===== src/rtl/uart_pkg.sv =====
// Shared types and constants for the UART receive frame controller.
package uart_pkg;

  typedef enum logic [2:0] {
    ST_HUNT,
    ST_LEN,
    ST_PAYLOAD,
    ST_CHECK,
    ST_HOLD
  } state_t;

  localparam logic [1:0] ERR_NONE = 2'd0;
  localparam logic [1:0] ERR_CHK  = 2'd1;
  localparam logic [1:0] ERR_LEN  = 2'd2;
  localparam logic [1:0] ERR_TMO  = 2'd3;

  localparam logic [7:0] DEFAULT_SOF = 8'hA5;

  // 115200 baud from a 50 MHz clock; timeout is 20 bit times.
  localparam int unsigned CLKS_PER_BIT = 434;
  localparam int unsigned TIMEOUT_CLKS = 20 * CLKS_PER_BIT;

endpackage


===== src/rtl/uart_frame_buf.sv =====
// Payload buffer: simple dual-port RAM, synchronous write, registered read.
module uart_frame_buf #(
  parameter int unsigned DEPTH  = 16,
  parameter int unsigned ADDR_W = 4
) (
  input  logic              clk,
  input  logic              reset,
  input  logic              we,
  input  logic [ADDR_W-1:0] wr_addr,
  input  logic [7:0]        wr_data,
  input  logic [ADDR_W-1:0] rd_addr,
  output logic [7:0]        rd_data
);

  logic [7:0] mem [DEPTH];

  // Storage itself is never reset; only the read register is.
  always_ff @(posedge clk) begin
    if (we) mem[wr_addr] <= wr_data;
  end

  always_ff @(posedge clk) begin
    if (reset) rd_data <= 8'h00;
    else       rd_data <= mem[rd_addr];
  end

endmodule


===== src/rtl/uart_rx_frame_ctrl.sv =====
// Sequences UART bytes into SOF/LEN/PAYLOAD/CHK frames, with timeout and overrun tracking.
//   state   | meaning
//   HUNT    | waiting for SOF byte
//   LEN     | expecting length byte
//   PAYLOAD | storing payload bytes
//   CHECK   | expecting checksum byte
//   HOLD    | checked frame held for consumer
module uart_rx_frame_ctrl
  import uart_pkg::*;
#(
  parameter logic [7:0]  SOF_BYTE     = DEFAULT_SOF,
  parameter int unsigned MAX_LEN      = 16,
  parameter int unsigned TIMEOUT_CLKS = uart_pkg::TIMEOUT_CLKS,
  parameter int unsigned LEN_W        = $clog2(MAX_LEN + 1),
  parameter int unsigned ADDR_W       = $clog2(MAX_LEN)
) (
  input  logic              clk,
  input  logic              reset,
  input  logic [7:0]        rx_byte,
  input  logic              rx_byte_valid,
  output logic              frame_valid,
  output logic [LEN_W-1:0]  frame_len,
  input  logic              frame_ack,
  input  logic [ADDR_W-1:0] rd_addr,
  output logic [7:0]        rd_data,
  output logic              err_pulse,
  output logic [1:0]        err_code,
  output logic [7:0]        overrun_cnt
);

  localparam int unsigned TMR_W     = $clog2(TIMEOUT_CLKS);
  localparam logic [TMR_W-1:0] TMR_LOAD = TMR_W'(TIMEOUT_CLKS - 1);
  localparam logic [7:0] MAX_LEN_B  = 8'(MAX_LEN);

  state_t            state_q, state_d;
  logic [LEN_W-1:0]  len_q;
  logic [ADDR_W-1:0] idx_q;
  logic [7:0]        sum_q;
  logic [TMR_W-1:0]  tmr_q;
  logic              tmo;
  logic              err_fire;
  logic [1:0]        err_val;
  logic              buf_we;

  // Timer only expires while a frame is in flight; a same-cycle byte wins.
  assign tmo = (state_q inside {ST_LEN, ST_PAYLOAD, ST_CHECK}) &&
               (tmr_q == '0) && !rx_byte_valid;

  always_comb begin
    state_d  = state_q;
    err_fire = 1'b0;
    err_val  = ERR_NONE;
    buf_we   = 1'b0;
    case (state_q)
      ST_HUNT: begin
        if (rx_byte_valid && rx_byte == SOF_BYTE) state_d = ST_LEN;
      end
      ST_LEN: begin
        if (rx_byte_valid) begin
          if (rx_byte == 8'h00 || rx_byte > MAX_LEN_B) begin
            err_fire = 1'b1;
            err_val  = ERR_LEN;
            state_d  = ST_HUNT;
          end else begin
            state_d = ST_PAYLOAD;
          end
        end else if (tmo) begin
          err_fire = 1'b1;
          err_val  = ERR_TMO;
          state_d  = ST_HUNT;
        end
      end
      ST_PAYLOAD: begin
        if (rx_byte_valid) begin
          buf_we = 1'b1;
          if (LEN_W'(idx_q) == len_q - LEN_W'(1)) state_d = ST_CHECK;
        end else if (tmo) begin
          err_fire = 1'b1;
          err_val  = ERR_TMO;
          state_d  = ST_HUNT;
        end
      end
      ST_CHECK: begin
        if (rx_byte_valid) begin
          if (rx_byte == sum_q) begin
            state_d = ST_HOLD;
          end else begin
            err_fire = 1'b1;
            err_val  = ERR_CHK;
            state_d  = ST_HUNT;
          end
        end else if (tmo) begin
          err_fire = 1'b1;
          err_val  = ERR_TMO;
          state_d  = ST_HUNT;
        end
      end
      ST_HOLD: begin
        if (frame_ack) state_d = ST_HUNT;
      end
      default: state_d = ST_HUNT;
    endcase
  end

  always_ff @(posedge clk) begin
    if (reset) state_q <= ST_HUNT;
    else       state_q <= state_d;
  end

  always_ff @(posedge clk) begin
    if (reset) begin
      len_q       <= '0;
      idx_q       <= '0;
      sum_q       <= 8'h00;
      tmr_q       <= TMR_LOAD;
      frame_len   <= '0;
      err_pulse   <= 1'b0;
      err_code    <= ERR_NONE;
      overrun_cnt <= 8'h00;
    end else begin
      err_pulse <= err_fire;
      if (err_fire) err_code <= err_val;

      if (rx_byte_valid)
        tmr_q <= TMR_LOAD;
      else if ((state_q inside {ST_LEN, ST_PAYLOAD, ST_CHECK}) && tmr_q != '0)
        tmr_q <= tmr_q - TMR_W'(1);

      if (state_q == ST_LEN && state_d == ST_PAYLOAD) begin
        len_q <= rx_byte[LEN_W-1:0];
        idx_q <= '0;
        sum_q <= rx_byte;
      end else if (buf_we) begin
        idx_q <= idx_q + ADDR_W'(1);
        sum_q <= sum_q + rx_byte;
      end

      if (state_q == ST_CHECK && state_d == ST_HOLD) frame_len <= len_q;

      if (state_q == ST_HOLD && rx_byte_valid && overrun_cnt != 8'hFF)
        overrun_cnt <= overrun_cnt + 8'h01;
    end
  end

  assign frame_valid = (state_q == ST_HOLD);

  uart_frame_buf #(
    .DEPTH  (MAX_LEN),
    .ADDR_W (ADDR_W)
  ) u_buf (
    .clk     (clk),
    .reset   (reset),
    .we      (buf_we),
    .wr_addr (idx_q),
    .wr_data (rx_byte),
    .rd_addr (rd_addr),
    .rd_data (rd_data)
  );

endmodule


===== config.mk =====
export PLATFORM = ihp-sg13g2
export DESIGN_NAME = uart_rx_frame_ctrl
export DESIGN_NICKNAME = d
export VERILOG_FILES = /design/src/rtl/uart_pkg.sv /design/src/rtl/uart_frame_buf.sv /design/src/rtl/uart_rx_frame_ctrl.sv
export SDC_FILE = /design/constraint.sdc
export NUM_CORES = 1
export LEC_CHECK = 0
export ABC_AREA = 0
export BUFFER_PORTS_ARGS = -buffer_cell sg13g2_buf_2
export CORE_MARGIN = 20
export CORE_UTILIZATION = 40
export CTS_CLUSTER_SIZE = 4
export DETAILED_ROUTE_END_ITERATION = 8
export PLACE_DENSITY = 0.65
export SYNTH_ARGS = -nofsm -noshare
export SYNTH_HDL_FRONTEND = slang
export SYNTH_SLANG_ARGS = --single-unit

===== constraint.sdc =====
create_clock -name clk -period 2.2 [get_ports clk]
set_input_delay 0.44 -clock clk [delete_from_list [all_inputs] [get_ports clk]]
set_output_delay 0.44 -clock clk [all_outputs]
set_load 0.02 [all_outputs]

==> run_results.csv, run 1 <==
group,metric,value,unit
run_status,status,"complete, but fails checks",
run_status,violations,"max-fanout violations",
clock_network,cts_setup_buffers,0,
critical_path,crit_buf_inv,0,
sta,final_max_slew_viol_count,0,
synth,syn_inst,743,
critical_path,worst-endpoint-required,2.45,ns
global_route,grt_max_degree,17,
critical_path,r2r_slack,0.64,ns
synth,yosysUniqueCellTypes,36,
sta,worst_slack,0.637,ns
final_layout,finalNonFillerCells,1008,
place,gp_congestion,0.467,
synth,synthMuxAreaShare,0.231,
routing,dr.first_iter.drc_count,189,
hold_path,hold_end,"state_q[2]",
clock_network,numCtsBuffers,49,
clock_network,insertion_delay,0.37,ns
synth,synth_xor_xnor_area_share,0.0237,
critical_path,cp_slowest_stage_delay,0.29,ns
power,internal_power,6.83,mW
floorplanning,die_w,243,um
critical_path,timing.rr.start,"sum_q[6]",
hold_path,worstHoldStart,"frame_ack",
routing,wl_metal4,184,um
critical_path,cp_top_family,"simple AND/OR/NAND/NOR gates",
final_layout,n_antenna_cell,0,
critical_path,crit_type,"register to register",
sta,hold_viol,0,
synth,yosys.area.top_type,"dfrbpq_1",
power,p_switching,1.17,mW
floorplanning,start_util,0.407,
routing,first_pass_iters,4,
critical_path,cp-start-kind,"register",
clock_network,clk_pin_slew,0.03,ns
critical_path,critPathArrivalTime,1.81,ns
floorplanning,die_h,243,um
sta,skew,0.00527,ns
synth,ys_seq_area_frac,0.550,
routing,wl_metal2,14300,um
power,vdd_drop_max,10300,uV
power,powerDensity,408,mW/mm^2
clock_network,clockBufferDepth,3,
power,seqPwrFrac,0.570,
critical_path,end_kind,"register",
sta,slew_headroom,0.875,
final_layout,nNetsFinal,1020,
clock_network,cts-root-buf,"buf_8",
routing,dr_total_vias,5696,
synth,synth_seq_cells,186,
sta,drv_fanout,1,
synth,syn_area_per_cell,22.3,sq um
critical_path,r2r_end,"frame_len[2]",
sta,rsz0062_at_grt,"no",
place,post_dp_cell_area,0.0181,sq mm
global_route,overflow,0,
synth,synth_area,0.0166,sq mm
place,place_ws,0.350,ns
floorplanning,ios,41,
critical_path,critPathSlowestCell,"nand2b_1",
synth,yosysWarnings,1,
hold_path,hold-path-cell-count,3,
place,dpl.hpwl,20300,um
power,pwr-share-clk,0.401,
final_layout,area_delta_synth_final,18.4,%
run,maxCapViolations,0,
final_layout,mostFrequentLayoutCells,"dfrbpq_1, tiehi, mux2_1, buf_1, nand2_1",
synth,ys_top_cells_by_area,"dfrbpq_1, mux2_1, mux4_1, nand2_1, buf_1",
sta,max_freq,0.640,GHz
routing,drc,0,
floorplanning,core.rowCount,53,
synth,synth_top_area_share,0.550,
synth,synth_compound_area_frac,0.0419,
floorplanning,tapCellCount,0,
synth,synthFlopType,"dfrbpq_1",
routing,ant_nets,0,
critical_path,cp_max_fo,7,
routing,wl_per_cell,26.8,um
sta,period_share,0.711,
synth,synth-simple-area-share,0.110,
routing,vias_per_cell,5.65,
clock_network,cts_resized,0,
sta,period_minus_slack,1.56,ns
sta,worst_slew_pin_slew,0.314,ns
global_route,grt_pass1_wl,42400,um
final_layout,design_area,0.0196,sq mm
floorplanning,core-area,0.0407,sq mm
final_layout,drive_gt1_frac,0.103,
synth,synth_comb_area_leader,"multiplexers",
global_route,grt.total_usage,0.0625,
clock_network,h-tree-depth,5,
global_route,grt_pass1_vias,6240,
clock_network,cts_tree,"done",
clock_network,cts_sinks,186,
power,p_leak,1430,nW
hold_path,hold_class,"input port to register",
routing,routed_wl,27000,um
place,port_buffers,40,
sta,fin_setup_tns,0,ns
place,dp_cells,953,
power,pwr-share-comb,0.029,
routing,metal3_length,12500,um
critical_path,worst_r2r_path_depth,6,
critical_path,crit_chain,"xnor2_1 > nand4_1 > nor4_1 > nand2b_1 > mux2_1 > nor2b_1",
global_route,antenna_found_initial,0,
clock_network,ctsHoldBuffers,0,
floorplanning,die_area,0.0593,sq mm
sta,setup_viol_count_final,0,
power,switching_share,0.146,
flip-flops by register name, summed over array words and instances (netlist names), 2 cells and up:
register,count
frame_len,5
overrun_cnt,8
sum_q,8
state_q,3
err_code,2
idx_q,4
u_buf.rd_data,8
len_q,5
u_buf.mem,128
tmr_q,14
cell type report:
| class | count | area [sq um] |
|---|---|---|
| clock inverters | 6 | 32.7 |
| repair buffers | 102 | 831 |
| inverters | 6 | 32.7 |
| flip-flops and latches | 186 | 9110 |
| clock buffers | 49 | 1500 |
| tie cells | 186 | 1350 |
| multi-input cells | 473 | 6740 |
| fillers | 2270 | 21100 |
worst register-to-register path, delay by kind of cell, from the launching register on:
family,cells,stage delay (ns)
AND/OR/NAND/NOR,4,0.85
flip-flops,1,0.26
multiplexers,1,0.19
XOR/XNOR,1,0.14
cells by family after synthesis:
family,Yosys count
mux,167
compound gates,71
other cells,1
xor+xnor,27
buf+inv,83
simple gates,208
flops,186
cell usage after synthesis (2+ instances only):
master    count
dfrbpq_1    186
mux2_1      127
nand2_1      54
buf_1        52
mux4_1       40
nor2_1       40
o21ai_1      30
a21oi_1      27
nor2b_1      26
buf_2        20
nor3_1       19
xnor2_1      17
nand3_1      16
nand2b_1     11
xor2_1       10
nand3b_1      7
nor4_1        7
inv_1         6
a21o_1        5
a22oi_1       5
and2_1        5
nand4_1       5
and3_1        4
buf_4         4
or2_1         4
a221oi_1      3
nand2_2       2
nor3_2        2
or3_1         2
per-stage QoR:
| stage | util | power, mW | hold WS (ns) |
|---|---|---|---|
| global placement | 0.444 | 4.83 | 0.272 |
| detailed placement | 0.444 | 4.83 | 0.276 |
| CTS | 0.482 | 8.03 | 0.249 |
| finish | 0.482 | 8.00 | 0.274 |
| global route | 0.482 | 8.20 | 0.246 |
| floorplan | - | 4.78 | 0.262 |
power groups by stage:
stage	combinational [mW]	sequential (mW)	clock, mW
final	0.231	4.56	3.21
after detailed placement	0.228	4.60	0
after global placement	0.228	4.60	0
after floorplan	0.187	4.60	0
after CTS	0.228	4.56	3.25
after global routing	0.253	4.55	3.39
layer usage:
metal   part of all wire  track usage
Metal2              0.53        0.147
Metal3              0.46        0.107
Metal4            0.0068            0
Metal5                 0            0
worst max path at each step:
stage,start,endpoint,slack (ns),cells after the start
final,sum_q[6],frame_len[2],0.64,6
after global routing,sum_q[6],frame_len[0],0.48,6
after CTS,state_q[1],sum_q[6],0.64,8
after detailed placement,rx_byte_valid,sum_q[6],0.35,9
after global placement,rx_byte_valid,sum_q[6],0.39,9
after floorplan,rx_byte[1],sum_q[5],0.58,8
No activity file was read; power rests on OpenSTA's default activity.
==> inputs of run 2 (changes only) <==
PLACE_DENSITY = 0.68   (was 0.65)
clock period = 1.4 ns   (was 2.2 ns; I/O delays follow)
==> run_results.csv, run 2 (synthesis results as in run 1) <==
group,metric,value,unit
final_layout,fill_cells,2224,
final_layout,area_delta_synth_final,23.2,%
final_layout,n_antenna_cell,0,
run_status,violations,"max-fanout violations",
sta,final_max_slew_viol_count,0,
routing,first_pass_iters,4,
power,finalPower,12.6,mW
sta,slew_headroom,0.884,
global_route,grt_pass1_vias,6612,
hold_path,hold_class,"input port to register",
clock_network,insertion_delay,0.38,ns
final_layout,top_register,"u_buf.mem",
clock_network,cts_sinks,186,
final_layout,drive_gt1_frac,0.135,
global_route,grt_pass1_wl,44700,um
place,gp_congestion,0.467,
final_layout,mostFrequentLayoutCells,"tiehi, dfrbpq_1, mux2_1, buf_1, nand2_1",
routing,wl_per_cell,26.7,um
final_layout,nNetsFinal,1081,
place,dp_cells,1007,
clock_network,h-tree-depth,5,
run,maxCapViolations,0,
floorplanning,core-area,0.0407,sq mm
sta,skew,0.0205,ns
floorplanning,core.rowCount,53,
routing,dr.first_iter.drc_count,262,
critical_path,cp-start-kind,"register",
sta,worst_slack,0.0380,ns
floorplanning,die_area,0.0593,sq mm
routing,routed_wl,28600,um
place,port_buffers,40,
floorplanning,ios,41,
critical_path,worst_r2r_path_depth,9,
place,dpl.hpwl,21200,um
place,place_ws,-0.106,ns
clock_network,ctsHoldBuffers,0,
sta,hold_viol,0,
routing,ant_nets,0,
final_layout,reg_top3,"u_buf.mem x128, tmr_q x14",
sta,max_freq,0.734,GHz
power,powerDensity,619,mW/mm^2
critical_path,worst-endpoint-required,1.66,ns
global_route,overflow,0,
sta,rsz0062_at_grt,"yes",
sta,drv_fanout,1,
hold_path,hold-path-cell-count,3,
final_layout,largest_reg_flops,128,
routing,dr_total_vias,6073,
final_layout,design_area,0.0204,sq mm
routing,drc,0,
sta,setup_viol_count_final,0,
clock_network,cts-root-buf,"buf_8",
critical_path,crit_type,"register to register",
clock_network,numCtsBuffers,49,
global_route,antenna_found_initial,0,
sta,period_share,0.973,
floorplanning,die_h,243,um
critical_path,critPathArrivalTime,1.62,ns
sta,period_minus_slack,1.36,ns
sta,worst_slew_pin_slew,0.290,ns
global_route,grt_max_degree,17,
clock_network,cts_tree,"done",
run_status,status,"complete, but fails checks",
floorplanning,die_w,243,um
power,vdd_drop_max,7970,uV
final_layout,finalNonFillerCells,1069,
critical_path,cp_max_fo,4,
floorplanning,start_util,0.407,
place,post_dp_cell_area,0.0187,sq mm
routing,vias_per_cell,5.68,
floorplanning,tapCellCount,0,
global_route,grt.total_usage,0.0654,
final_layout,final_common_cell,"tiehi",
clock_network,clk_pin_slew,0.03,ns
critical_path,end_kind,"register",
clock_network,clockBufferDepth,3,
power,p_leak,1390,nW
[run 2: cell count changes in the layout (fill, tap and decap cells not counted), sizes merged]
cell and change:
buf +61
[run 2: where the power goes]
group          total (mW)  switching (mW)  internal, mW
Clock                5.07            1.66          3.40
Combinational       0.392           0.212         0.180
Sequential           7.16        0.000148          7.16
[run 2: metrics by stage]
stage / hold slack (ns) / util / TNS [ns]
after global routing: 0.100 / 0.501 / -0.290
final: 0.117 / 0.501 / 0
after global placement: 0.272 / 0.461 / -0.736
after CTS: 0.101 / 0.498 / 0
after detailed placement: 0.280 / 0.461 / -1.34
after floorplan: 0.262 / - / -0.0434
[run 2: worst paths after layout]
check                                      from  slack [ns]              end
worst min-delay path                  frame_ack        0.12       state_q[2]
worst min register to register  u_buf.mem[0][3]        0.29  u_buf.mem[0][3]
worst max-delay path                   sum_q[0]        0.04         sum_q[5]
worst max register to register         sum_q[0]        0.04         sum_q[5]
[run 2: critical path, stage by stage, from the launching register on]
cell	delay (ns)
dfrbpq_2	0.19
a21o_1	0.12
a221oi_1	0.19
buf_1	0.12
nor3_2	0.04
a221oi_1	0.16
buf_2	0.13
xor2_1	0.08
or3_1	0.15
a21oi_2	0.06
[run 2: per-layer routing]
layer	up-vias	track usage	wire, um
Metal1	3276	-	-
Metal2	2736	0.159	15400
Metal3	61	0.108	12900
Metal4	0	0	236
Metal5	-	0	0
[run 2: cell type report]
type / instances / area [sq um] / share of cell area
clock buffer: 49 / 1500 / 0.0738
clock inverter: 6 / 32.7 / 0.00160
inverter: 6 / 32.7 / 0.00160
multi-input combinational: 473 / 6800 / 0.334
sequential: 186 / 9110 / 0.447
tie: 186 / 1350 / 0.0662
timing repair buffer: 163 / 1560 / 0.0763
[run 2: repair_timing]
action	in CTS	in global routing
setup buffers	0	7
setup endpoints to repair	0	52
gates resized for setup	0	12
==> inputs of run 3 (changes only) <==
CTS_CLUSTER_DIAMETER = 150   (was unset)
SETUP_SLACK_MARGIN = 0.05   (was unset)
TNS_END_PERCENT = 20   (was unset)
==> run_results.csv, run 3 (synthesis results as in run 1) <==
group,metric,value,unit
place,gp_congestion,0.471,
clock_network,cts_tree,"done",
run_status,violations,"max-fanout violations, negative setup slack",
sta,max_freq,0.712,GHz
place,dpl.hpwl,21100,um
floorplanning,tapCellCount,0,
place,post_dp_cell_area,0.0189,sq mm
critical_path,cp_max_fo,3,
final_layout,nNetsFinal,1099,
power,vdd_drop_max,6750,uV
final_layout,final_common_cell,"tiehi",
global_route,grt_max_degree,17,
clock_network,h-tree-depth,5,
final_layout,largest_reg_flops,128,
sta,worst_slew_pin_slew,0.312,ns
global_route,grt.total_usage,0.0643,
routing,drc,0,
critical_path,cp_slowest_stage_delay,0.19,ns
sta,slew_headroom,0.875,
routing,ant_nets,0,
sta,hold_viol,0,
critical_path,cp-start-kind,"register",
routing,vias_per_cell,5.58,
critical_path,end_kind,"register",
place,place_ws,-0.133,ns
sta,skew,0.00849,ns
floorplanning,start_util,0.407,
run,maxCapViolations,0,
floorplanning,die_area,0.0593,sq mm
routing,wl_per_cell,25.9,um
place,port_buffers,40,
final_layout,drive_gt1_frac,0.141,
run_status,status,"complete, but fails checks",
power,p_leak,1380,nW
final_layout,reg_top3,"u_buf.mem x128, tmr_q x14",
clock_network,clk_pin_slew,0.03,ns
floorplanning,die_h,243,um
global_route,overflow,0,
clock_network,numCtsBuffers,49,
floorplanning,die_w,243,um
global_route,grt_pass1_wl,44300,um
critical_path,cp-startpoint,"sum_q[0]",
final_layout,design_area,0.0206,sq mm
sta,drv_fanout,1,
floorplanning,core.rowCount,53,
power,powerDensity,612,mW/mm^2
final_layout,n_antenna_cell,0,
routing,first_pass_iters,4,
final_layout,area_delta_synth_final,24.7,%
critical_path,r2r_slack,-0.005,ns
sta,final_max_slew_viol_count,0,
sta,setup_viol_count_final,1,
hold_path,worstHoldStart,"frame_ack",
critical_path,timing.rr.start,"sum_q[0]",
clock_network,insertion_delay,0.37,ns
floorplanning,core-area,0.0407,sq mm
critical_path,worst-endpoint-required,1.64,ns
critical_path,crit_type,"register to register",
global_route,grt_pass1_vias,6552,
floorplanning,ios,41,
sta,worst_slack,-0.00505,ns
critical_path,crit_chain,"a21o_1 > a221oi_1 > buf_2 > o21ai_1 > a221oi_1 > buf_2 > xor2_1 > or3_1 > a21oi_2",
critical_path,critPathArrivalTime,1.65,ns
sta,period_share,1.00,
global_route,antenna_found_initial,0,
routing,routed_wl,28100,um
routing,dr_total_vias,6066,
hold_path,hold_class,"input port to register",
sta,rsz0062_at_grt,"yes",
final_layout,fill_cells,2208,
final_layout,mostFrequentLayoutCells,"tiehi, dfrbpq_1, mux2_1, buf_1",
clock_network,clockBufferDepth,3,
critical_path,critPathSlowestCell,"dfrbpq_2",
clock_network,cts_sinks,186,
final_layout,top_register,"u_buf.mem",
sta,period_minus_slack,1.41,ns
clock_network,cts-root-buf,"buf_8",
routing,dr.first_iter.drc_count,289,
clock_network,ctsHoldBuffers,0,
[run 3: cell types whose count changed in the layout (fill, tap and decap cells not counted), sizes merged]
| cell | change |
|---|---|
| buf | +18 |
[run 3: layer usage]
layer | vias to the layer above | global-route usage | share of wire | wire length [um]
Metal1 | 3301 | - | - | -
Metal2 | 2708 | 0.159 | 0.55 | 15500
Metal3 | 57 | 0.104 | 0.44 | 12300
Metal4 | 0 | 0.000521 | 0.011 | 322
Metal5 | - | 0 | 0 | 0
[run 3: power by group]
part           internal, mW  switching [mW]
Clock                  3.40            1.65
Combinational         0.196           0.214
Sequential             7.16        0.000158
[run 3: stage by stage]
step	hold slack, ns	std cells	setup TNS (ns)	power (mW)	util
2_1_floorplan	0.262	928	-0.0432	7.52	-
3_3_place_gp	0.272	1021	-0.533	7.62	0.465
3_5_place_dp	0.277	1021	-0.943	7.63	0.465
4_1_cts	0.0986	1077	0	12.7	0.503
5_1_grt	0.0960	1087	-0.141	13.0	0.507
6_report	0.126	1087	-0.00505	12.6	0.507
[run 3: worst max-delay path, delay by kind of cell (launching register included)]
family / cells / cell delay, ns
compound gates: 5 / 0.59
buf+inv: 2 / 0.27
xor+xnor: 1 / 0.08
simple gates: 1 / 0.16
flops: 1 / 0.19
[run 3: area by class of cell]
| type | count | area, sq um | share of cell area |
|---|---|---|---|
| Timing Repair Buffer | 181 | 1780 | 0.0862 |
| Sequential cell | 186 | 9120 | 0.442 |
| Clock buffer | 49 | 1500 | 0.0729 |
| Multi-Input combinational cell | 473 | 6820 | 0.330 |
| Inverter | 6 | 32.7 | 0.00158 |
| Tie cell | 186 | 1350 | 0.0654 |
| Clock inverter | 6 | 32.7 | 0.00158 |
[run 3: repair_timing]
item | in CTS | in global routing
endpoints found under the setup margin | 20 | 124
endpoints found under the hold margin | 0 | 0
setup buffers | 1 | 10
pin swaps | 1 | 14
resized for setup | 1 | 20
gates cloned | 0 | 0
[run 3: final timing paths]
kind         cells after the start               to
min reg2reg                      2  u_buf.mem[5][3]
min                              3       state_q[2]
max reg2reg                      9         sum_q[5]
max                              9         sum_q[5]
